### src/rtl/bsk_prd_poller.sv
// bsk_prd_poller: strobe-bus master that polls one BskPRD command receiver,
// validates and publishes its decoded command word, and writes back indication/test-enable.
module bsk_prd_poller #(
  parameter logic [3:0] CS       = 4'b1011,
  parameter logic [7:0] PASSWORD = 8'hA4,
  parameter int unsigned T_STB   = 2
) (
  input  logic        clk,
  input  logic        iRes,
  input  logic        iPoll,
  input  logic        iIndEn,
  input  logic        iTestEn,
  input  logic [15:0] iD,
  output logic [15:0] oD,
  output logic        oDOe,
  output logic [3:0]  oCS,
  output logic [1:0]  oA,
  output logic        oRd,
  output logic        oWr,
  output logic        oBusy,
  output logic [15:0] oCom,
  output logic        oComValid,
  output logic        oErr,
  output logic [7:0]  oErrCnt,
  output logic        oNoDev
);
  typedef enum logic [2:0] {IDLE, RD_ID, RD_LO, RD_HI, WR_IND, WR_CTL, DONE} state_t;
  typedef enum logic [1:0] {SETUP, STROBE, HOLD} phase_t;
  state_t      state, state_n;
  phase_t      phase, phase_n;
  logic [3:0]  cnt, cnt_n;
  logic        rd, wr, last_stb, pwd_ok, tst, dec_ok;
  logic [15:0] lo, hi, dec;
  function automatic logic byte_ok(input logic [7:0] b);
    return b[7:4] == ~b[3:0];
  endfunction
  assign last_stb = phase == STROBE && cnt == 4'(T_STB - 1);
  assign dec_ok   = byte_ok(lo[15:8]) && byte_ok(lo[7:0]) && byte_ok(hi[15:8]) && byte_ok(hi[7:0]);
  assign dec      = {hi[11:8], hi[3:0], lo[11:8], lo[3:0]};
  always_ff @(posedge clk or negedge iRes) begin
    if (!iRes) begin
      state <= IDLE;
      phase <= SETUP;
      cnt   <= '0;
    end else begin
      state <= state_n;
      phase <= phase_n;
      cnt   <= cnt_n;
    end
  end
  // every access state runs SETUP -> T_STB x STROBE -> HOLD, then advances
  always_comb begin
    state_n = state;
    phase_n = phase;
    cnt_n   = cnt;
    if (state == IDLE) begin
      phase_n = SETUP;
      if (iPoll) state_n = RD_ID;
    end else if (state == DONE) begin
      phase_n = SETUP;
      state_n = IDLE;
    end else if (phase == SETUP) begin
      phase_n = STROBE;
      cnt_n   = '0;
    end else if (phase == STROBE) begin
      phase_n = last_stb ? HOLD : STROBE;
      cnt_n   = cnt + 4'd1;
    end else begin
      phase_n = SETUP;
      case (state)
        RD_ID:   state_n = pwd_ok ? RD_LO : DONE;
        RD_LO:   state_n = RD_HI;
        RD_HI:   state_n = (dec_ok && iIndEn) ? WR_IND : WR_CTL;
        WR_IND:  state_n = WR_CTL;
        default: state_n = DONE;
      endcase
    end
  end
  always_comb begin
    rd    = state == RD_ID || state == RD_LO || state == RD_HI;
    wr    = state == WR_IND || state == WR_CTL;
    oBusy = state != IDLE;
    oCS   = (rd || wr) ? CS : ~CS;
    oA    = state == RD_HI ? 2'd1 : state == WR_IND ? 2'd2 :
            (state == RD_ID || state == WR_CTL) ? 2'd3 : 2'd0;
    oRd   = !(rd && phase == STROBE);
    oWr   = !(wr && phase == STROBE);
    oDOe  = wr;
    oD    = state == WR_IND ? oCom :
            state == WR_CTL ? {15'b0, phase == SETUP ? iTestEn : tst} : 16'h0;
  end
  // read data lands on the edge closing the last strobe cycle; decisions are taken at the end of HOLD
  always_ff @(posedge clk or negedge iRes) begin
    if (!iRes) begin
      pwd_ok    <= 1'b0;
      tst       <= 1'b0;
      lo        <= '0;
      hi        <= '0;
      oCom      <= '0;
      oComValid <= 1'b0;
      oErr      <= 1'b0;
      oErrCnt   <= '0;
      oNoDev    <= 1'b0;
    end else begin
      oComValid <= 1'b0;
      oErr      <= 1'b0;
      if (state == RD_ID && last_stb) pwd_ok <= iD[15:8] == PASSWORD;
      if (state == RD_LO && last_stb) lo <= iD;
      if (state == RD_HI && last_stb) hi <= iD;
      if (state == WR_CTL && phase == SETUP) tst <= iTestEn;
      if (state == RD_ID && phase == HOLD) begin
        oNoDev <= !pwd_ok;
        oErr   <= !pwd_ok;
      end
      if (state == RD_HI && phase == HOLD) begin
        if (dec_ok) begin
          oCom      <= dec;
          oComValid <= 1'b1;
        end else begin
          oErr    <= 1'b1;
          oErrCnt <= oErrCnt == 8'hFF ? oErrCnt : oErrCnt + 8'd1;
        end
      end
    end
  end
endmodule

### config.mk
export PLATFORM = ihp-sg13g2
export DESIGN_NAME = bsk_prd_poller
export DESIGN_NICKNAME = d
export VERILOG_FILES = /design/src/rtl/bsk_prd_poller.sv
export SDC_FILE = /design/constraint.sdc
export NUM_CORES = 1
export LEC_CHECK = 0
export BUFFER_PORTS_ARGS = -buffer_cell sg13g2_buf_2
export CORE_MARGIN = 35
export CORE_UTILIZATION = 35
export DETAILED_ROUTE_END_ITERATION = 7
export PLACE_DENSITY = 0.59
export SETUP_SLACK_MARGIN = 0.1
export SLEW_MARGIN = 40
export SYNTH_ARGS = -nofsm -noshare
export SYNTH_HDL_FRONTEND = slang
export SYNTH_SLANG_ARGS = --single-unit
### constraint.sdc
create_clock -name clk -period 1.3 [get_ports clk]
set_input_delay 0 -clock clk [delete_from_list [all_inputs] [get_ports clk]]
set_output_delay 0 -clock clk [all_outputs]
set_load 0.02 [all_outputs]
==> results of run 1 <==
==> kinds of logic (layout without fill, tap and decap cells) <==
group / count (synthesis) / after routing / synth area share [%]
and+or+nand+nor: 99 / 99 / 15.2
buffers and inverters: 21 / 192 / 3.45
AOI/OAI and AO/OA: 16 / 16 / 2.60
xor gates and xnor gates: 23 / 23 / 5.57
muxes: 52 / 52 / 15.9
DFF: 70 / 70 / 57.2
==> synthesized netlist by cell type (all sizes together) <==
cell    count  area share (%)
xor2        3            0.73
a21o        1            0.21
mux2       52              16
nand2      14             1.8
a21oi       5            0.76
nor2b       8             1.2
nand3       6            0.91
a22oi       1            0.18
and2       18             2.7
o21ai       8             1.2
dfrbpq     70              57
or4         1            0.24
nand2b      6            0.91
a221oi      1            0.24
or2         3            0.45
buf        14             2.6
nor2       17             2.1
nor3        8             1.2
inv         7            0.85
and4        3            0.73
nand4       2            0.36
nor4       12             2.4
xnor2      20             4.8
nand3b      1            0.21
==> registers in the layout, summed over array words and instances, names as in the netlist, 2 cells and up <==
signal,count
phase,2
oErrCnt,8
oCom,16
cnt,4
lo,16
state,3
hi,16
==> metrics by stage <==
stage               setup TNS [ps]  cell area [um2]  utilization (%)  worst slack, ps  power, mW
floorplan                     -456             6030                -            -45.6       5.13
global placement                 0             6900             42.4             53.8       5.66
detailed placement               0             6900             42.4             45.7       5.69
CTS                              0             7930             48.7             78.5       7.43
global route                  -353             8200             50.4            -40.6       7.88
finish                           0             8200             50.4             55.5       7.52
==> cells in the final DEF, fill, tap and decap left out, types with 5 or more instances in the layout <==
| cell | Yosys | final |
|---|---|---|
| dfrbpq_1 | 70 | 57 |
| o21ai_1 | 8 | 8 |
| buf_2 | 4 | 70 |
| mux2_2 | 7 | 7 |
| inv_1 | 6 | 16 |
| buf_1 | 6 | 45 |
| and2_1 | 18 | 18 |
| nor4_2 | 1 | 6 |
| nand2_1 | 12 | 11 |
| nor4_1 | 11 | 6 |
| nor3_1 | 8 | 8 |
| buf_8 | 2 | 38 |
| dfrbpq_2 | 0 | 13 |
| nand2b_1 | 6 | 6 |
| a21oi_1 | 5 | 5 |
| xnor2_1 | 20 | 20 |
| dlygate4sd3_1 | 0 | 19 |
| mux2_1 | 45 | 45 |
| nor2b_1 | 8 | 6 |
| nor2_1 | 16 | 14 |
| nand3_1 | 6 | 6 |
==> power by group through the flow <==
stage / clock network, mW / logic (mW) / registers [mW]
floorplan: 0 / 1.16 / 3.97
global placement: 0 / 1.64 / 4.01
detailed placement: 0 / 1.67 / 4.02
CTS: 1.62 / 1.81 / 4.00
global route: 1.72 / 2.10 / 4.06
finish: 1.59 / 1.93 / 4.01
==> layer usage <==
metal / global-route usage [%] / wire length (um) / part of all wire, % / vias to the layer above
Metal1: - / - / - / 1358
Metal2: 10.6 / 7280 / 54 / 1098
Metal3: 7.51 / 6070 / 45 / 30
Metal4: 0 / 74 / 0.55 / 0
Metal5: 0 / 0 / 0 / -
==> layout make-up <==
type | instances | area (um2) | share of cell area [%]
inverter | 7 | 50.8 | 0.619
multi-input combinational | 190 | 2430 | 29.7
clock inverter | 10 | 54.4 | 0.664
timing repair buffer | 154 | 1790 | 21.8
sequential | 70 | 3450 | 42.1
clock buffer | 21 | 421 | 5.13
==> worst max-delay path by stage <==
stage                         startpoint                   end  cells past startpoint
finish                 hi[1]$_DFFE_PN0P_   oCom[7]$_DFFE_PN0P_                      6
global route           hi[1]$_DFFE_PN0P_   oCom[1]$_DFFE_PN0P_                      6
CTS                 state[2]$_DFFE_PN0P_                 oD[9]                      6
detailed placement     hi[2]$_DFFE_PN0P_  oCom[12]$_DFFE_PN0P_                      6
global placement       hi[2]$_DFFE_PN0P_  oCom[10]$_DFFE_PN0P_                      6
floorplan             phase[1]$_DFF_PN0_     lo[0]$_DFFE_PN0P_                      7
==> critical path, delay by kind of cell (launching register included) <==
family	cells	cell delay [ps]
xor gates and xnor gates	1	150
muxes	1	130
DFF	1	200
buffers and inverters	1	130
and+or+nand+nor	3	520
==> timing repair <==
action | 4_1_cts | 5_1_grt
setup endpoints to repair | 63 | 51
hold buffers | 19 | 0
setup buffers | 7 | 9
hold endpoints to repair | 38 | 0
pin swaps | 5 | 15
gates resized for setup | 25 | 30
==> impl_metrics.json, run 1 <==
{
  "yosysWarnings": 1,
  "pwr-share-seq_pct": 53.3,
  "ys_seq_area_share_pct": 57.2,
  "synthCells": 281,
  "cts_tree": "built",
  "min-delay-start": "iPoll",
  "rsz0062_at_grt": "yes",
  "die_y_um": 201,
  "ant_nets": 0,
  "fanout_violations": 1,
  "outcome": "complete, but fails checks",
  "core-area_mm2": 0.0163,
  "post-route-drc-count": 0,
  "ys_ff_latch": 70,
  "setup_viol": 0,
  "cp_slowest_cell": "and4_1",
  "combPwrFrac_pct": 25.6,
  "synthesis.nets": 302,
  "clk_path_buf_depth": 2,
  "totalWireLength_mm": 13.4,
  "pwr-share-clk_pct": 21.1,
  "gr-usage-all-layers_pct": 4.45,
  "path_max_fanout": 6,
  "cts.sinks": 70,
  "power_leakage_nw": 572,
  "reg2reg_slack_ps": 60,
  "cts_max_level": 4,
  "hold_violations": 0,
  "drt-pass1-iter-count": 4,
  "port_buffers": 73,
  "slew_violations": 0,
  "swShare_pct": 24.7,
  "final_nets": 461,
  "cts.clk_slew.worst_paths_ps": 30,
  "relSlewSlack_pct": 90.7,
  "intPower_mw": 5.67,
  "initial_core_util_pct": 36.8,
  "clock_latency_ps": 330,
  "grt_pass1_wl_mm": 19.3,
  "avgSynthCellArea_um2": 21.3,
  "taps": 0,
  "critPathKind": "reg -> reg",
  "wire_per_inst_um": 29.7,
  "min_path_type": "in -> reg",
  "violations": "max-fanout violations",
  "min_to": "state[0]$_DFFE_PN0P_",
  "holdWs_ps": 59.3,
  "area_growth_pct": 36.8,
  "rows": 33,
  "cts-root-buf": "buf_4",
  "hpwl_mm": 10.5,
  "fillers": 897,
  "r2r_end": "oCom[7]$_DFFE_PN0P_",
  "num_antenna_cells": 0,
  "min_path_cells": 5,
  "grt_pass1_vias": 2673,
  "final_cells": 452,
  "drt_iter0_drc": 70,
  "die-area_mm2": 0.0404,
  "critPathMaxStageDelay_ps": 230,
  "path_cells": "xnor2_1 -> nor4_2 -> and4_1 -> nand2_2 -> buf_4 -> mux2_1",
  "worstPathArrival_ps": 1460,
  "drive_gt1_share_pct": 32.3,
  "r2r_cells": 6,
  "p_per_area_mw_per_mm2": 917,
  "cts_buffers": 17,
  "tightest_slew_ps": 234,
  "max_freq_mhz": 804,
  "rr_startpoint": "hi[1]$_DFFE_PN0P_",
  "critPathRequiredTime_ps": 1520,
  "antenna_found_initial": 0,
  "num_vias": 2486,
  "start_kind": "flip-flop",
  "vdd_drop_max_mv": 9.31,
  "mappedNetlistArea_mm2": 0.00600,
  "endpoint_kind": "flip-flop",
  "final.period_utilization_pct": 95.7,
  "io_pins": 74,
  "switchingPower_mw": 1.86,
  "globalplace.congestion": 0.532,
  "grt_max_degree": 17,
  "post-route-min-period_ps": 1240,
  "clock_skew_ps": 4.21,
  "dp_cells": 386,
  "dieWidth_um": 201,
  "drv_cap": 0,
  "avgViaCountPerCell": 5.50,
  "grt_overflow": 0,
  "post_synth_num_cell_types": 32
}
Note: power is estimated with default switching activity, not from simulation.
==> inputs of run 2 (changes only) <==
- ABC_AREA: not set -> 1
- CELL_PAD_IN_SITES_DETAIL_PLACEMENT: not set -> 1
- CELL_PAD_IN_SITES_GLOBAL_PLACEMENT: not set -> 2
- CORE_MARGIN: 35 -> not set
- CORE_UTILIZATION: 35 -> 32
- PLACE_DENSITY: 0.59 -> 0.78
==> impl_metrics.json, run 2 <==
{
  "dp_cells": 517,
  "io_pins": 74,
  "min_path_cells": 5,
  "critPathLaunch": "hi[11]$_DFFE_PN0P_",
  "grt_overflow": 0,
  "critPathKind": "reg -> reg",
  "fin_area_mm2": 0.00881,
  "fillers": 1333,
  "cts_buffers": 17,
  "yosysMostFrequentCell": "nand2_1",
  "post-route-min-period_ps": 1200,
  "yosysTopAreaCellShare_pct": 54.7,
  "ys_seq_area_share_pct": 54.7,
  "ys_ff_latch": 70,
  "yosysWarnings": 1,
  "path_delay_family": "simple AND/OR/NAND/NOR gates",
  "dpl_cell_area_mm2": 0.00720,
  "reg2reg_slack_ps": 100,
  "yosys-top-cells-count": "79 x nand2_1, 70 x dfrbpq_1, 59 x o21ai_1",
  "synthMuxAreaShare_pct": 0,
  "r2r_end": "oCom[12]$_DFFE_PN0P_",
  "critPathMaxStageDelay_ps": 210,
  "critPathRequiredTime_ps": 1460,
  "initial_core_util_pct": 33.0,
  "cts-root-buf": "buf_8",
  "setup-tns-final_ps": 0,
  "layout_commonest_cell": "buf_2",
  "metal4_usage_pct": 0,
  "rr_startpoint": "hi[11]$_DFFE_PN0P_",
  "tightest_slew_ps": 238,
  "cts_max_level": 4,
  "synth_area_leader_cell": "dfrbpq_1",
  "ant_nets": 0,
  "drv_cap": 0,
  "avgViaCountPerCell": 5.47,
  "grt_pass1_wl_mm": 23.0,
  "min_path_type": "in -> reg",
  "antenna_found_initial": 0,
  "post-route-drc-count": 0,
  "endpoint_kind": "flip-flop",
  "clock_skew_ps": 5.19,
  "reg_top3": "hi x16, lo x16, oCom x16",
  "globalplace.congestion": 0.465,
  "grt_use_metal3_pct": 10.3,
  "cts_tree": "built",
  "power_mw": 9.41,
  "outcome": "complete, but fails checks",
  "synthTopCellsByArea": "dfrbpq_1 55%, nand2_1 9.1%, o21ai_1 8.5%",
  "hold_violations": 0,
  "setup_viol": 0,
  "totalWireLength_mm": 15.4,
  "num_vias": 3281,
  "final_cells": 600,
  "fanout_violations": 1,
  "yosys.area_share.simple_pct": 24.1,
  "synthXorXnorAreaFrac_pct": 4.63,
  "r2r_cells": 10,
  "cp_common_cell": "nand2_2",
  "area_growth_pct": 40.5,
  "drt_iter0_drc": 95,
  "vdd_drop_max_mv": 24.2,
  "final_nets": 613,
  "mappedNetlistArea_mm2": 0.00627,
  "synth_comb_area_leader": "simple AND/OR/NAND/NOR gates",
  "path_cells": "xnor2_1 -> nor2_1 -> nand2_2 -> nor2_2 -> nand2_2 -> nor2_2 -> buf_8 -> buf_1 -> nand2_2 -> o21ai_1",
  "grt_use_metal2_pct": 16.8,
  "dieWidth_um": 175,
  "die_y_um": 175,
  "num_antenna_cells": 0,
  "max_freq_mhz": 834,
  "ys.flop_type": "dfrbpq_1",
  "drive_gt1_share_pct": 29.2,
  "worstPathArrival_ps": 1360,
  "clk_path_buf_depth": 2,
  "clock_latency_ps": 290,
  "grt_pass1_vias": 3516,
  "synthCells": 404,
  "core-area_mm2": 0.0190,
  "gr-usage-all-layers_pct": 6.59,
  "crit_buf_inv": 2,
  "grt_max_degree": 17,
  "min-delay-start": "iPoll",
  "wire_per_inst_um": 25.7,
  "avgSynthCellArea_um2": 15.5,
  "grt-busiest-layer": "Metal2",
  "min_to": "state[2]$_DFFE_PN0P_",
  "violations": "max-fanout violations",
  "p_per_area_mw_per_mm2": 1070,
  "cts.sinks": 70,
  "rsz0062_at_grt": "yes",
  "taps": 0,
  "final_cell_mix": "87 x buf_2, 75 x nand2_1, 66 x buf_1, 61 x inv_1, 59 x o21ai_1",
  "synthesis.nets": 425,
  "start_kind": "flip-flop",
  "final.period_utilization_pct": 92.2,
  "die-area_mm2": 0.0306,
  "relSlewSlack_pct": 90.5,
  "rows": 36,
  "cts.clk_slew.worst_paths_ps": 30,
  "path_max_fanout": 8,
  "port_buffers": 73,
  "drt-pass1-iter-count": 4,
  "power_leakage_nw": 641,
  "post_synth_num_cell_types": 23,
  "slew_violations": 0,
  "cp_slowest_cell": "dfrbpq_1",
  "hpwl_mm": 11.2,
  "synth-compound-area-share_pct": 9.26
}
[run 2: cell count changes after synthesis, sizes merged, moves of 3 or more]
cell / delta
and4: -3
nor2b: -6
mux2: -52
nand3: +4
o21ai: +51
inv: +50
nand4: +9
and2: -16
nand2: +80
nor2: +25
nor4: -6
nand2b: -4
[run 2: power breakdown]
| group | switching [mW] | total [mW] | internal [mW] |
|---|---|---|---|
| combinational | 1.48 | 2.52 | 1.04 |
| sequential | 0.392 | 4.25 | 3.86 |
| clock | 0.773 | 2.63 | 1.86 |
[run 2: metal layers]
layer	vias up	wire length, um	part of all wire, %
Metal5	-	0	0
Metal4	0	160	1.0
Metal3	33	6470	42
Metal2	1520	8800	57
Metal1	1728	-	-
[run 2: stage by stage]
step / worst slack [ps] / util, % / hold WS, ps
floorplan: 105 / - / 97.0
global placement: 64.0 / 37.9 / 182
detailed placement: 17.0 / 37.9 / 206
CTS: 90.6 / 44.8 / 49.1
global route: 12.0 / 46.4 / 43.3
finish: 101 / 46.4 / 43.2
[run 2: tightest hold or removal path, cell delays in order]
cell and delay (ps):
buf_2 70, inv_1 40, a21oi_2 90, o21ai_1 50, o21ai_1 50
[run 2: worst max path at each step]
stage / slack, ps / depth (start not counted) / end
5_1_grt: 10 / 10 / oCom[4]$_DFFE_PN0P_
3_3_place_gp: 60 / 10 / oCom[1]$_DFFE_PN0P_
3_5_place_dp: 20 / 8 / cnt[2]$_DFFE_PN0P_
4_1_cts: 90 / 8 / oD[12]
6_report: 100 / 10 / oCom[12]$_DFFE_PN0P_
2_1_floorplan: 110 / 9 / oCom[12]$_DFFE_PN0P_
[run 2: repair_timing]
action	4_1_cts	5_1_grt
pin swaps	10	25
endpoints found under the setup margin	41	72
hold buffers	18	0
resized for setup	25	33
endpoints found under the hold margin	37	0
setup buffers	18	20
[run 2: cell type report]
cell class	instances	area (um2)	share of cell area, %
clock inverter	10	54.4	0.618
inverter	57	321	3.64
clock buffer	17	749	8.50
multi-input combinational	264	2490	28.2
timing repair buffer	182	1750	19.8
sequential	70	3450	39.2
[run 2: cells by family (layout without fill, tap and decap cells)]
| kind of cell | count (synthesis) | count (layout) |
|---|---|---|
| buf+inv | 70 | 266 |
| simple gates | 180 | 180 |
| flops | 70 | 70 |
| compound gates | 64 | 64 |
| xor+xnor | 20 | 20 |
==> inputs of run 3 (changes only) <==
- BUFFER_PORTS_ARGS: -buffer_cell sg13g2_buf_2 -> not set
- CORE_UTILIZATION: 32 -> 35
- DONT_BUFFER_PORTS: not set -> 1
- PLACE_DENSITY: 0.78 -> 0.77
==> impl_metrics.json, run 3 (synthesis gave the netlist of run 2 again) <==
{
  "area_growth_pct": 26.5,
  "hold_violations": 0,
  "layout_commonest_cell": "nand2_1",
  "grt_use_metal2_pct": 16.7,
  "cts_max_level": 4,
  "drv_cap": 0,
  "hpwl_mm": 10.2,
  "gr-usage-all-layers_pct": 6.47,
  "num_antenna_cells": 0,
  "reg2reg_slack_ps": 150,
  "cts-root-buf": "buf_4",
  "final_nets": 541,
  "drt-pass1-iter-count": 4,
  "grt_max_degree": 71,
  "rr_startpoint": "lo[14]$_DFFE_PN0P_",
  "metal4_usage_pct": 0,
  "min-delay-start": "iD[5]",
  "post-route-drc-count": 0,
  "final_cell_mix": "77 x nand2_1, 59 x o21ai_1, 59 x dfrbpq_1, 58 x inv_1, 48 x buf_1",
  "crit_buf_inv": 2,
  "switchingPower_mw": 2.29,
  "vdd_drop_max_mv": 26.4,
  "final.period_utilization_pct": 88.2,
  "post-route-min-period_ps": 1150,
  "core-area_mm2": 0.0177,
  "min_to": "hi[5]$_DFFE_PN0P_",
  "path_cells": "or2_1 -> nand2_1 -> nor2_1 -> nand2_1 -> nor2_2 -> nand2_2 -> buf_2 -> nand3_1 -> buf_4 -> nand2_1 -> nand2_1",
  "max_freq_mhz": 872,
  "outcome": "complete, but fails checks",
  "cp_common_cell": "nand2_1",
  "path_max_fanout": 7,
  "critPathRequiredTime_ps": 1510,
  "num_vias": 2981,
  "cts.sinks": 70,
  "slew_violations": 0,
  "taps": 0,
  "drive_gt1_share_pct": 22.2,
  "min_path_cells": 3,
  "io_pins": 74,
  "wire_per_inst_um": 26.2,
  "die_y_um": 169,
  "reg_top3": "hi x16, lo x16, oCom x16",
  "critPathMaxStageDelay_ps": 190,
  "cp_slowest_cell": "dfrbpq_2",
  "power_leakage_nw": 605,
  "path_delay_family": "simple AND/OR/NAND/NOR gates",
  "r2r_cells": 11,
  "critPathKind": "reg -> reg",
  "antenna_found_initial": 0,
  "min_path_type": "in -> reg",
  "setup_viol": 0,
  "relSlewSlack_pct": 91.1,
  "r2r_end": "oErrCnt[1]$_DFFE_PN0P_",
  "clk_path_buf_depth": 2,
  "cts_buffers": 17,
  "swShare_pct": 28.7,
  "grt_pass1_vias": 3049,
  "rows": 35,
  "grt_overflow": 0,
  "grt_pass1_wl_mm": 20.6,
  "cts.clk_slew.worst_paths_ps": 30,
  "clock_latency_ps": 340,
  "intPower_mw": 5.69,
  "pwr-share-clk_pct": 19.6,
  "pwr-share-seq_pct": 52.6,
  "dp_cells": 456,
  "grt_use_metal3_pct": 9.94,
  "combPwrFrac_pct": 27.8,
  "worstPathArrival_ps": 1360,
  "fanout_violations": 2,
  "initial_core_util_pct": 35.5,
  "dieWidth_um": 169,
  "endpoint_kind": "flip-flop",
  "cts_tree": "built",
  "avgViaCountPerCell": 5.65,
  "final_util_pct": 44.9,
  "violations": "max-fanout violations",
  "port_buffers": 0,
  "totalWireLength_mm": 13.8,
  "ant_nets": 0,
  "p_per_area_mw_per_mm2": 1010,
  "rsz0062_at_grt": "yes",
  "die-area_mm2": 0.0285,
  "drt_iter0_drc": 88,
  "clock_skew_ps": 7.75,
  "grt-busiest-layer": "Metal2",
  "globalplace.congestion": 0.482,
  "tightest_slew_ps": 223,
  "start_kind": "flip-flop",
  "final_cells": 528
}
[run 3: worst max path at each step]
| stage | start | endpoint | cells after the start |
|---|---|---|---|
| floorplan | state[0]$_DFFE_PN0P_ | oCom[12]$_DFFE_PN0P_ | 9 |
| global placement | lo[10]$_DFFE_PN0P_ | oCom[11]$_DFFE_PN0P_ | 10 |
| detailed placement | lo[10]$_DFFE_PN0P_ | oCom[2]$_DFFE_PN0P_ | 10 |
| CTS | state[2]$_DFFE_PN0P_ | oD[2] | 8 |
| global route | lo[14]$_DFFE_PN0P_ | oErrCnt[4]$_DFFE_PN0P_ | 11 |
| finish | lo[14]$_DFFE_PN0P_ | oErrCnt[1]$_DFFE_PN0P_ | 11 |
[run 3: repair_timing]
item / CTS / global route
pin swaps: 2 / 11
endpoints found under the setup margin: 45 / 72
gates resized for setup: 23 / 45
hold endpoints to repair: 107 / 70
hold buffers: 19 / 2
setup buffers: 6 / 18
[run 3: area by class of cell]
type | instances | area, um2
inverters | 57 | 337
flip-flops and latches | 70 | 3450
multi-input cells | 264 | 2450
clock buffers | 17 | 392
clock inverters | 10 | 54.4
repair buffers | 110 | 1250
fillers | 1254 | 9720
[run 3: metrics by stage]
step	setup WS (ps)	hold slack [ps]	cell area (um2)	TNS, ps	total power, mW
finish	153	173	7930	0	7.98
floorplan	105	97.0	6270	0	5.38
detailed placement	-39.2	123	6650	-79.7	6.03
CTS	102	-233	7550	0	7.73
global placement	-19.5	115	6650	-32.3	5.96
global route	13.9	148	7930	0	8.44
[run 3: layer usage]
metal / up-vias / wire length, um
Metal1: 1584 / -
Metal2: 1387 / 7750
Metal3: 10 / 5990
Metal4: 0 / 72
Metal5: - / 0
[run 3: tightest hold or removal path, delay by kind of cell]
family,cells,cell delay [ps]
buf+inv,2,410
compound gates,1,60
[run 3: power groups by stage]
stage / registers (mW) / clock network (mW) / logic [mW]
3_3_place_gp: 4.18 / 0 / 1.78
6_report: 4.20 / 1.57 / 2.22
2_1_floorplan: 4.15 / 0 / 1.24
4_1_cts: 4.19 / 1.60 / 1.94
3_5_place_dp: 4.20 / 0 / 1.84
5_1_grt: 4.26 / 1.68 / 2.49
